==> config.mk <==
export PLATFORM = ihp-sg13g2
export DESIGN_NAME = shift_hold_buffer
export DESIGN_NICKNAME = d
export VERILOG_FILES = /design/src/rtl/shift_hold_pkg.sv /design/src/rtl/sync_edge_detect.sv /design/src/rtl/shift_hold_buffer.sv
export SDC_FILE = /design/constraint.sdc
export NUM_CORES = 1
export LEC_CHECK = 0
export BUFFER_PORTS_ARGS = -buffer_cell sg13g2_buf_2
export CORE_MARGIN = 17
export CORE_UTILIZATION = 59
export DETAILED_ROUTE_END_ITERATION = 16
export PLACE_DENSITY = 0.83
export SLEW_MARGIN = 20
export SYNTH_ARGS = -nofsm -noshare
export SYNTH_HDL_FRONTEND = slang
export SYNTH_HIERARCHICAL = 1
export SYNTH_SLANG_ARGS = --single-unit
==> constraint.sdc <==
create_clock -name clk -period 1.7 [get_ports clk]
set_input_delay 0.17 -clock clk [delete_from_list [all_inputs] [get_ports clk]]
set_output_delay 0.17 -clock clk [all_outputs]
set_load 0.005 [all_outputs]
==> src/rtl/shift_hold_pkg.sv <==
// Shared types and width helpers for the shift hold buffer.
//   edge_sel_e  : which shift_clk edge is counted
//   clog2_min1  : $clog2 with a floor of one bit, for counter widths
package shift_hold_pkg;

    typedef enum logic {
        EDGE_RISE = 1'b0,
        EDGE_FALL = 1'b1
    } edge_sel_e;

    function automatic int unsigned clog2_min1(input int unsigned n);
        return (n <= 2) ? 1 : $clog2(n);
    endfunction

endpackage

==> src/rtl/sync_edge_detect.sv <==
// Two-flop synchroniser plus a history flop for edge detection.
// Ports:
//   clk      : sampling clock
//   reset    : asynchronous, active-high
//   async_in : signal asynchronous to clk
//   edge_det : high for one clk cycle per selected edge of async_in
module sync_edge_detect
    import shift_hold_pkg::*;
#(
    parameter edge_sel_e SHIFT_EDGE = EDGE_RISE
) (
    input  logic clk,
    input  logic reset,
    input  logic async_in,
    output logic edge_det
);

    // Flops reset to the level the line idles at, so reset never fakes an edge.
    localparam logic IDLE_LVL = (SHIFT_EDGE == EDGE_FALL);

    logic r_meta;
    logic r_sync;
    logic r_prev;

    always_ff @(posedge clk or posedge reset) begin
        if (reset) begin
            r_meta <= IDLE_LVL;
            r_sync <= IDLE_LVL;
            r_prev <= IDLE_LVL;
        end else begin
            r_meta <= async_in;
            r_sync <= r_meta;
            r_prev <= r_sync;
        end
    end

    assign edge_det = (SHIFT_EDGE == EDGE_FALL) ? (r_prev & ~r_sync)
                                                : (r_sync & ~r_prev);

endmodule

==> src/rtl/shift_hold_buffer.sv <==
// Counts shift_clk edges per frame and captures the parallel shift-register
// word at each frame completion into a small holding FIFO read in clk domain.
// Ports:
//   clk, reset (async, active-high), shift_clk (async to clk)
//   in            : CHANNELS*N parallel word, sampled at frame completion
//   out_ready     : consumer accepts head word
//   clear_overrun : synchronous clear of the overrun flag
//   out/out_valid : head word (else last popped, '1 after reset) / FIFO non-empty
//   completed_shift : STROBE_CYCLES-long strobe after each frame completion
//   overrun       : sticky, a frame was dropped on a full FIFO
//   shift_count   : edges counted in current frame
//   resync        : one-cycle pulse on mid-frame idle timeout
module shift_hold_buffer
    import shift_hold_pkg::*;
#(
    parameter int unsigned N             = 11,
    parameter int unsigned CHANNELS      = 1,
    parameter int unsigned NUM_SHIFTS    = 11,
    parameter int unsigned DEPTH         = 2,
    parameter int unsigned STROBE_CYCLES = 1,
    parameter int unsigned IDLE_TIMEOUT  = 1024,
    parameter int unsigned SHIFT_EDGE    = 0
) (
    input  logic                              clk,
    input  logic                              reset,
    input  logic                              shift_clk,
    input  logic [CHANNELS*N-1:0]             in,
    input  logic                              out_ready,
    input  logic                              clear_overrun,
    output logic [CHANNELS*N-1:0]             out,
    output logic                              out_valid,
    output logic                              completed_shift,
    output logic                              overrun,
    output logic [$clog2(NUM_SHIFTS+1)-1:0]   shift_count,
    output logic                              resync
);

    localparam int unsigned W         = CHANNELS * N;
    localparam int unsigned CNT_W     = $clog2(NUM_SHIFTS + 1);
    localparam int unsigned AW        = clog2_min1(DEPTH);
    localparam int unsigned PW        = AW + 1;
    localparam int unsigned SW        = clog2_min1(STROBE_CYCLES + 1);
    localparam int unsigned IW        = clog2_min1(IDLE_TIMEOUT + 1);
    localparam bit          IDLE_EN   = (IDLE_TIMEOUT != 0);
    localparam int unsigned IDLE_LAST = IDLE_EN ? IDLE_TIMEOUT - 1 : 0;

    logic             w_edge;
    logic             w_frame_done;
    logic             w_timeout;
    logic             w_empty;
    logic             w_full;
    logic             w_pop;
    logic             w_push;
    logic             w_drop;
    logic [PW-1:0]    w_wptr_nxt;
    logic [PW-1:0]    w_rptr_nxt;
    logic [W-1:0]     w_head_nxt;

    logic [CNT_W-1:0] r_shift_count;
    logic [IW-1:0]    r_idle;
    logic [SW-1:0]    r_strobe;
    logic             r_overrun;
    logic             r_resync;
    logic [PW-1:0]    r_wptr;
    logic [PW-1:0]    r_rptr;
    logic [W-1:0]     r_out;
    logic [W-1:0]     r_mem [0:(1<<AW)-1];

    sync_edge_detect #(
        .SHIFT_EDGE ((SHIFT_EDGE != 0) ? EDGE_FALL : EDGE_RISE)
    ) u_sync_edge_detect (
        .clk      (clk),
        .reset    (reset),
        .async_in (shift_clk),
        .edge_det (w_edge)
    );

    assign w_frame_done = w_edge && (r_shift_count == CNT_W'(NUM_SHIFTS - 1));
    // An edge in the timeout cycle takes priority, so the timeout is masked.
    assign w_timeout    = IDLE_EN && !w_edge && (r_shift_count != '0)
                          && (r_idle == IW'(IDLE_LAST));

    assign w_empty    = (r_wptr == r_rptr);
    assign w_full     = ((r_wptr - r_rptr) == PW'(DEPTH));
    assign w_pop      = !w_empty && out_ready;
    assign w_push     = w_frame_done && (!w_full || w_pop);
    assign w_drop     = w_frame_done && w_full && !w_pop;
    assign w_wptr_nxt = r_wptr + PW'(w_push);
    assign w_rptr_nxt = r_rptr + PW'(w_pop);

    // Head after this cycle's push/pop; the incoming word is bypassed when it
    // is the one landing in the head slot.
    assign w_head_nxt = (w_rptr_nxt == r_wptr) ? in : r_mem[w_rptr_nxt[AW-1:0]];

    always_ff @(posedge clk) begin
        if (w_push) begin
            r_mem[r_wptr[AW-1:0]] <= in;
        end
    end

    always_ff @(posedge clk or posedge reset) begin
        if (reset) begin
            r_shift_count <= '0;
            r_idle        <= '0;
            r_strobe      <= '0;
            r_overrun     <= 1'b0;
            r_resync      <= 1'b0;
            r_wptr        <= '0;
            r_rptr        <= '0;
            r_out         <= '1;
        end else begin
            if (w_edge) begin
                r_shift_count <= w_frame_done ? '0 : r_shift_count + 1'b1;
            end else if (w_timeout) begin
                r_shift_count <= '0;
            end

            if (!IDLE_EN || w_edge || w_timeout || (r_shift_count == '0)) begin
                r_idle <= '0;
            end else begin
                r_idle <= r_idle + 1'b1;
            end

            r_resync <= w_timeout;

            if (w_frame_done) begin
                r_strobe <= SW'(STROBE_CYCLES);
            end else if (r_strobe != '0) begin
                r_strobe <= r_strobe - 1'b1;
            end

            if (w_drop) begin
                r_overrun <= 1'b1;
            end else if (clear_overrun) begin
                r_overrun <= 1'b0;
            end

            r_wptr <= w_wptr_nxt;
            r_rptr <= w_rptr_nxt;
            if (w_wptr_nxt != w_rptr_nxt) begin
                r_out <= w_head_nxt;
            end
        end
    end

    assign out             = r_out;
    assign out_valid       = !w_empty;
    assign completed_shift = (r_strobe != '0);
    assign overrun         = r_overrun;
    assign shift_count     = r_shift_count;
    assign resync          = r_resync;

endmodule

==> run_results.csv, run 1 <==
group,metric,value,unit
pwr,powerDensity,770.1,nW/um2
route,avgViaCountPerCell,6.420,
synth,synthSimpleGateAreaFrac,23.65,%
layout,fin_cells,459,
pwr,p_sw_share,28.46,%
sta,relSlewSlack,88.30,%
clocking,clkSinkCount,58,
route,wl_per_cell,23.13,um
sta,rsz0062_at_grt,"no",
placement,port_buffers,34,
floorplan,fp.dieArea,18340,um2
synth,synth-seq-cells,58,
layout,nets,471,
clocking,cts_setup_buffers,0,
floorplan,pin_count,35,
synth,syn_area,6069,um2
sta,slew_violations,0,
pwr,power,5.397,mW
synth,ys_warn_count,4,
grt,first_global_vias,2869,
pwr,vdd_ir_drop_max,0.005836,V
placement,dp.final_hpwl,8.154,mm
synth,synthCells,362,
floorplan,core-area,9907,um2
pwr,internal_power,3.861,mW
sta,worst_slew_pin_slew,0.2934,ns
synth,ys_types,29,
pwr,comb_power_share,34.5,%
sta,fin_crit,1.499,ns
critical_path,critPathKind,"register to register",
clocking,cts_inserted_buffers,17,
sta,fin_tns_setup,0,ns
synth,avgSynthCellArea,16.77,um2
route,drt-initial-drc-count,257,
pwr,p_switching,1.536,mW
clocking,tritoncts,"built",
clocking,htree_levels,4,
floorplan,start_util,61.26,%
sta,fmax,667.1,MHz
synth,synthMuxAreaShare,10.16,%
layout,antenna_cells,0,
route,drc,0,
route,drt_pass1_iterations,4,
layout,num-fill-cells,468,
grt,grt_max_degree,17,
placement,place.gp.congestion,0.4764,
critical_path,critPathArrivalTime,1.71,ns
outcome,failed_checks,"max-fanout violations",
grt,antenna_found_initial,0,
floorplan,die_w,135.4,um
layout,syn2layout_area_growth,15.49,%
sta,drv_fanout,1,
layout,drive_above_1_share,12.64,%
floorplan,rows,26,
synth,synth_compound_area_share,8.729,%
flow_run,max_cap_viol_count,0,
route,dr_total_vias,2947,
critical_path,cp_max_fo,8,
synth,synthXorXnorAreaFrac,3.109,%
grt,grt_usage,8.360,%
sta,post-route-period-util,88.18,%
critical_path,cp.required,1.91,ns
critical_path,startpoint_type,"register",
pwr,seq_power_share,44.8,%
synth,synth-seq-area-share,46.82,%
clocking,root_buffer,"buf_4",
floorplan,n_tap_cell,0,
critical_path,endpoint_kind,"register",
sta,finClkSkew,0.007353,ns
outcome,status,"finished with violations",
clocking,cts_buffer_depth,2,
pwr,clkPwrFrac,20.8,%
placement,place_ws,0.2326,ns
worst_hold_path,hold_path.class,"input port to register",
clocking,clkLatencyLatePin,0.33,ns
sta,hold_viol_final,0,
pwr,leakage,221.2,nW
route,routed_wl,10.62,mm
sta,fin_ws,0.2010,ns
sta,final-setup-viol-count,0,
grt,grt_overflow,0,
route,ant_nets,0,
synth,synth_comb_area_leader,"simple AND/OR/NAND/NOR gates",
placement,dpl.cell_count,434,
floorplan,die_h,135.4,um
clocking,clk_pin_slew_worst_paths,0.03,ns
grt,grt_pass1_wl,17.41,mm
worst max-delay path, stage by stage (launching register included):
cell and delay [ns]:
dfrbpq_1 0.22, xor2_1 0.28, buf_1 0.21, buf_1 0.18, nor3_1 0.06, nor4_1 0.19, o21ai_1 0.11, mux2_1 0.12
logic make-up (layout without fill, tap and decap cells):
group,after synthesis,count (layout)
AOI/OAI and AO/OA,53,53
xor gates and xnor gates,13,13
buffers and inverters,50,126
DFF,58,58
muxes,34,34
other,1,22
and+or+nand+nor,153,153
placed cells by master (no fill, tap or decap), drive strengths merged:
master / netlist / routed
nor2b: 3 / 3
nand2: 13 / 13
and3: 1 / 1
inv: 20 / 26
dlygate4sd3: 0 / 2
a21o: 13 / 13
tiehi: 1 / 22
a22oi: 1 / 1
and4: 4 / 4
nor2: 16 / 16
xnor2: 6 / 6
o21ai: 35 / 35
nor4: 25 / 25
xor2: 7 / 7
nand3b: 3 / 3
nand4: 4 / 4
buf: 30 / 98
dfrbpq: 58 / 58
nand3: 8 / 8
a21oi: 4 / 4
or2: 2 / 2
nor3: 70 / 70
mux2: 34 / 34
nand2b: 4 / 4
worst paths after layout:
check	from	end	slack, ns	depth (start not counted)
max in group asynchronous	reset	r_idle[3]	1.22	3
min in group asynchronous	reset	u_sync_edge_detect/r_meta	0.10	2
min reg2reg	u_sync_edge_detect/r_meta	u_sync_edge_detect/r_sync	0.20	0
min	in[0]	r_mem[1][0]	0.08	2
max reg2reg	r_wptr[1]	out[4]	0.20	7
max	r_wptr[1]	out[4]	0.20	7
layer usage:
layer	wire length (um)	GRT usage [%]	part of all wire [%]	vias up
Metal1	-	-	-	1509
Metal3	4416	12.37	42	116
Metal4	544	0.4109	5.1	2
Metal5	32	0	0.30	-
Metal2	5624	21.83	53	1320
cell usage after synthesis:
master,number,area (um2)
a21o_1,13,165.1
a21oi_1,4,36.29
a22oi_1,1,10.85
and3_1,1,12.70
and4_1,4,58.06
buf_1,12,87.09
buf_2,9,81.65
buf_4,5,72.58
buf_8,4,94.35
dfrbpq_1,58,2841
inv_1,19,103.4
inv_4,1,10.89
mux2_1,34,616.9
nand2_1,13,94.35
nand2b_1,4,36.29
nand3_1,8,72.58
nand3b_1,3,38.10
nand4_1,4,43.55
nor2_1,15,108.9
nor2_2,1,10.89
nor2b_1,1,9.072
nor2b_2,2,25.40
nor3_1,70,635.0
nor4_1,25,272.2
o21ai_1,35,317.5
or2_1,2,18.14
tiehi,1,7.258
xnor2_1,6,87.09
xor2_1,7,101.6
per-stage QoR:
stage               util, %  hold WS, ns  cell area, um2
floorplan                 -       0.1836            6222
global placement      66.14       0.1859            6552
detailed placement    66.14       0.1927            6552
CTS                   70.75      0.05861            7009
global route          70.75      0.04711            7009
finish                70.75      0.07745            7009
timing repair:
action	4_1_cts	5_1_grt
resized for setup	0	0
hold buffers	2	0
endpoints found under the hold margin	2	0
layout make-up:
cell class	instances	area, um2	area share, %
timing repair buffer	83	698.5	9.966
clock inverter	6	32.66	0.4660
tie	22	159.7	2.278
multi-input combinational	253	2771	39.53
clock buffer	17	391.9	5.592
sequential	58	2841	40.54
inverter	20	114.3	1.631
power by group through the flow:
stage	clock network, mW	logic, mW	registers, mW
6_report	1.12	1.86	2.42
5_1_grt	1.21	2.05	2.45
4_1_cts	1.14	1.84	2.42
3_5_place_dp	0	1.83	2.44
3_3_place_gp	0	1.76	2.42
2_1_floorplan	0	1.52	2.39
registers in the layout, summed over array words and instances, names as in the netlist, 2 cells and up:
register	flops
r_rptr	2
r_mem	22
r_wptr	2
r_idle	11
out	11
shift_count	4
No activity file was read; power rests on OpenSTA's default activity.
==> inputs of run 2 (changes only) <==
--- a/config.mk
+++ b/config.mk
@@ -13,5 +13,4 @@
 export SLEW_MARGIN = 20
 export SYNTH_ARGS = -nofsm -noshare
 export SYNTH_HDL_FRONTEND = slang
-export SYNTH_HIERARCHICAL = 1
 export SYNTH_SLANG_ARGS = --single-unit
==> run_results.csv, run 2 <==
group,metric,value,unit
outcome,status,"finished with violations",
outcome,failed_checks,"max-fanout violations",
route,drc,0,
pwr,powerDensity,816.4,nW/um2
pwr,leakage,216.5,nW
synth,yosys-top-cells-count,"nor3_1, dfrbpq_1, nor4_1, mux2_1, o21ai_1",
clocking,cts_setup_buffers,0,
grt,grt_overflow,0,
route,drt-initial-drc-count,245,
critical_path,startpoint_type,"register",
sta,rsz0062_at_grt,"no",
synth,synth_top_area_share,46.80,%
floorplan,rows,26,
clocking,root_buffer,"buf_4",
critical_path,crit_path_top_delay_cell,"xor2_1",
pwr,vdd_ir_drop_max,0.008101,V
layout,final_cell_mix,"nor3_1, dfrbpq_1, buf_2, buf_1, nor4_1",
worst_hold_path,min-delay-start,"in[1]",
clocking,tritoncts,"built",
synth,yosysMostFrequentCell,"nor3_1",
clocking,cts_buffer_depth,2,
synth,ys_warn_count,1,
critical_path,critPathArrivalTime,1.78,ns
route,dr_wl_metal3,4.535,mm
sta,hold_viol_final,0,
flow_run,max_cap_viol_count,0,
layout,multiInputGateArea,2825,um2
critical_path,crit_path_max_incr_delay,0.27,ns
worst_hold_path,hold_path.class,"input port to register",
sta,post-route-period-util,92.18,%
layout,syn2layout_area_growth,16.29,%
clocking,htree_levels,4,
grt,grt_usage,8.695,%
critical_path,path_cells,"xor2_1, buf_1, buf_1, nor3_1, nor4_1, or2_1, o21ai_1, mux2_1",
layout,antenna_cells,0,
critical_path,cpMostUsedCell,"buf_1",
layout,nets,476,
route,metal4_length,450,um
critical_path,endpoint_kind,"register",
placement,port_buffers,34,
worst_hold_path,whs_endpoint,"r_mem[1][1]",
critical_path,cp_max_fo,8,
clocking,clkLatencyLatePin,0.33,ns
critical_path,reg2reg_from,"r_rptr[1]",
route,avgViaCountPerCell,6.291,
synth,synth_area_leaders,"dfrbpq_1, nor3_1, mux2_1",
sta,relSlewSlack,89.72,%
sta,drv_fanout,1,
synth,synthFlopType,"dfrbpq_1",
worst_hold_path,min_path_cells,2,
clocking,clkSinkCount,58,
sta,final-setup-viol-count,0,
layout,drive_above_1_share,13.79,%
synth,ys_types,32,
critical_path,cp.required,1.91,ns
synth,syn_area,6071,um2
layout,final_common_cell,"nor3_1",
floorplan,pin_count,35,
floorplan,core-area,9907,um2
sta,fin_tns_setup,0,ns
grt,grt_max_degree,17,
synth,avgSynthCellArea,16.50,um2
grt,first_global_vias,2918,
critical_path,r2r_end,"out[4]",
floorplan,die_w,135.4,um
critical_path,rrSetupSlack,0.13,ns
grt,grt_pass1_wl,17.88,mm
route,routed_wl,10.91,mm
placement,dp.final_hpwl,8.209,mm
grt,antenna_found_initial,0,
synth,synth-seq-cells,58,
route,dr_total_vias,2919,
sta,finClkSkew,0.004048,ns
floorplan,fp.dieArea,18340,um2
sta,fin_crit,1.567,ns
sta,slew_violations,0,
route,wl_metal2,5.922,mm
synth,synth.largest_area_cell,"dfrbpq_1",
synth,synth-seq-area-share,46.80,%
floorplan,die_h,135.4,um
floorplan,start_util,61.28,%
critical_path,critPathKind,"register to register",
synth,synthCells,368,
route,drt_pass1_iterations,4,
sta,worst_slew_pin_slew,0.2579,ns
floorplan,n_tap_cell,0,
layout,final-seq-area,2841,um2
layout,largest_reg_flops,22,
sta,fmax,638.2,MHz
critical_path,crit_start,"r_rptr[1]",
route,wl_per_cell,23.52,um
placement,place.gp.congestion,0.4740,
critical_path,critPathBufInv,2,
clocking,clk_pin_slew_worst_paths,0.03,ns
layout,fin_util,71.26,%
layout,num-fill-cells,476,
clocking,cts_inserted_buffers,17,
route,ant_nets,0,
critical_path,reg2reg_depth,8,
critical_path,cp_top_family,"buffers and inverters",
clocking,cts_resized,0,
## run 2: cell count changes after synthesis, sizes merged, moves of 9 or more
cell	before	now
a21o	13	2
nand2b	4	13
nor4	25	38
o21ai	35	20
or2	2	13
## run 2: worst max path at each step
stage,end,slack [ns],cells past startpoint
after global routing,out[4],0.008,8
final,out[4],0.13,8
after detailed placement,out[4],0.16,9
after floorplan,out[0],0.44,9
after CTS,out[4],0.13,8
after global placement,r_mem[1][5],0.21,7
## run 2: logic make-up (layout without fill, tap and decap cells)
group / after synthesis / count (layout) / synth area share (%)
muxes: 33 / 33 / 9.863
DFF: 58 / 58 / 46.80
and+or+nand+nor: 184 / 184 / 28.78
buffers and inverters: 49 / 124 / 6.545
AOI/OAI and AO/OA: 29 / 29 / 4.541
other: 1 / 22 / 0.1195
xor gates and xnor gates: 14 / 14 / 3.347
## run 2: area by class of cell
cell class / instances / share of cell area, %
Clock buffer: 17 / 5.551
Clock inverter: 6 / 0.4626
Inverter: 20 / 1.748
Multi-Input combinational cell: 260 / 40.02
Sequential cell: 58 / 40.25
Tie cell: 22 / 2.262
Timing Repair Buffer: 81 / 9.715
## run 2: metal layers
metal	GRT usage (%)	vias to the layer above	part of all wire (%)
Metal5	0	-	0.046
Metal1	-	1520	-
Metal3	12.96	95	42
Metal4	0.07704	2	4.1
Metal2	22.93	1302	54
## run 2: through the flow
stage | setup slack (ns) | hold slack, ns | std cells | power (mW) | area [um2]
2_1_floorplan | 0.4411 | 0.1836 | 389 | 4.126 | 6223
3_3_place_gp | 0.2059 | 0.1851 | 439 | 4.547 | 6603
3_5_place_dp | 0.1637 | 0.1976 | 439 | 4.639 | 6603
4_1_cts | 0.1330 | 0.05396 | 464 | 5.782 | 7060
5_1_grt | 0.007683 | 0.03423 | 464 | 6.108 | 7060
6_report | 0.1330 | 0.06988 | 464 | 5.763 | 7060
## run 2: timing repair
action	4_1_cts	5_1_grt
hold endpoints to repair	2	0
hold buffers	2	0
setup endpoints to repair	0	1
## run 2: power by group
part	switching (mW)	internal (mW)
clock network	0.403	0.718
logic	1.04	0.959
registers	0.216	2.42
total	1.66	4.10
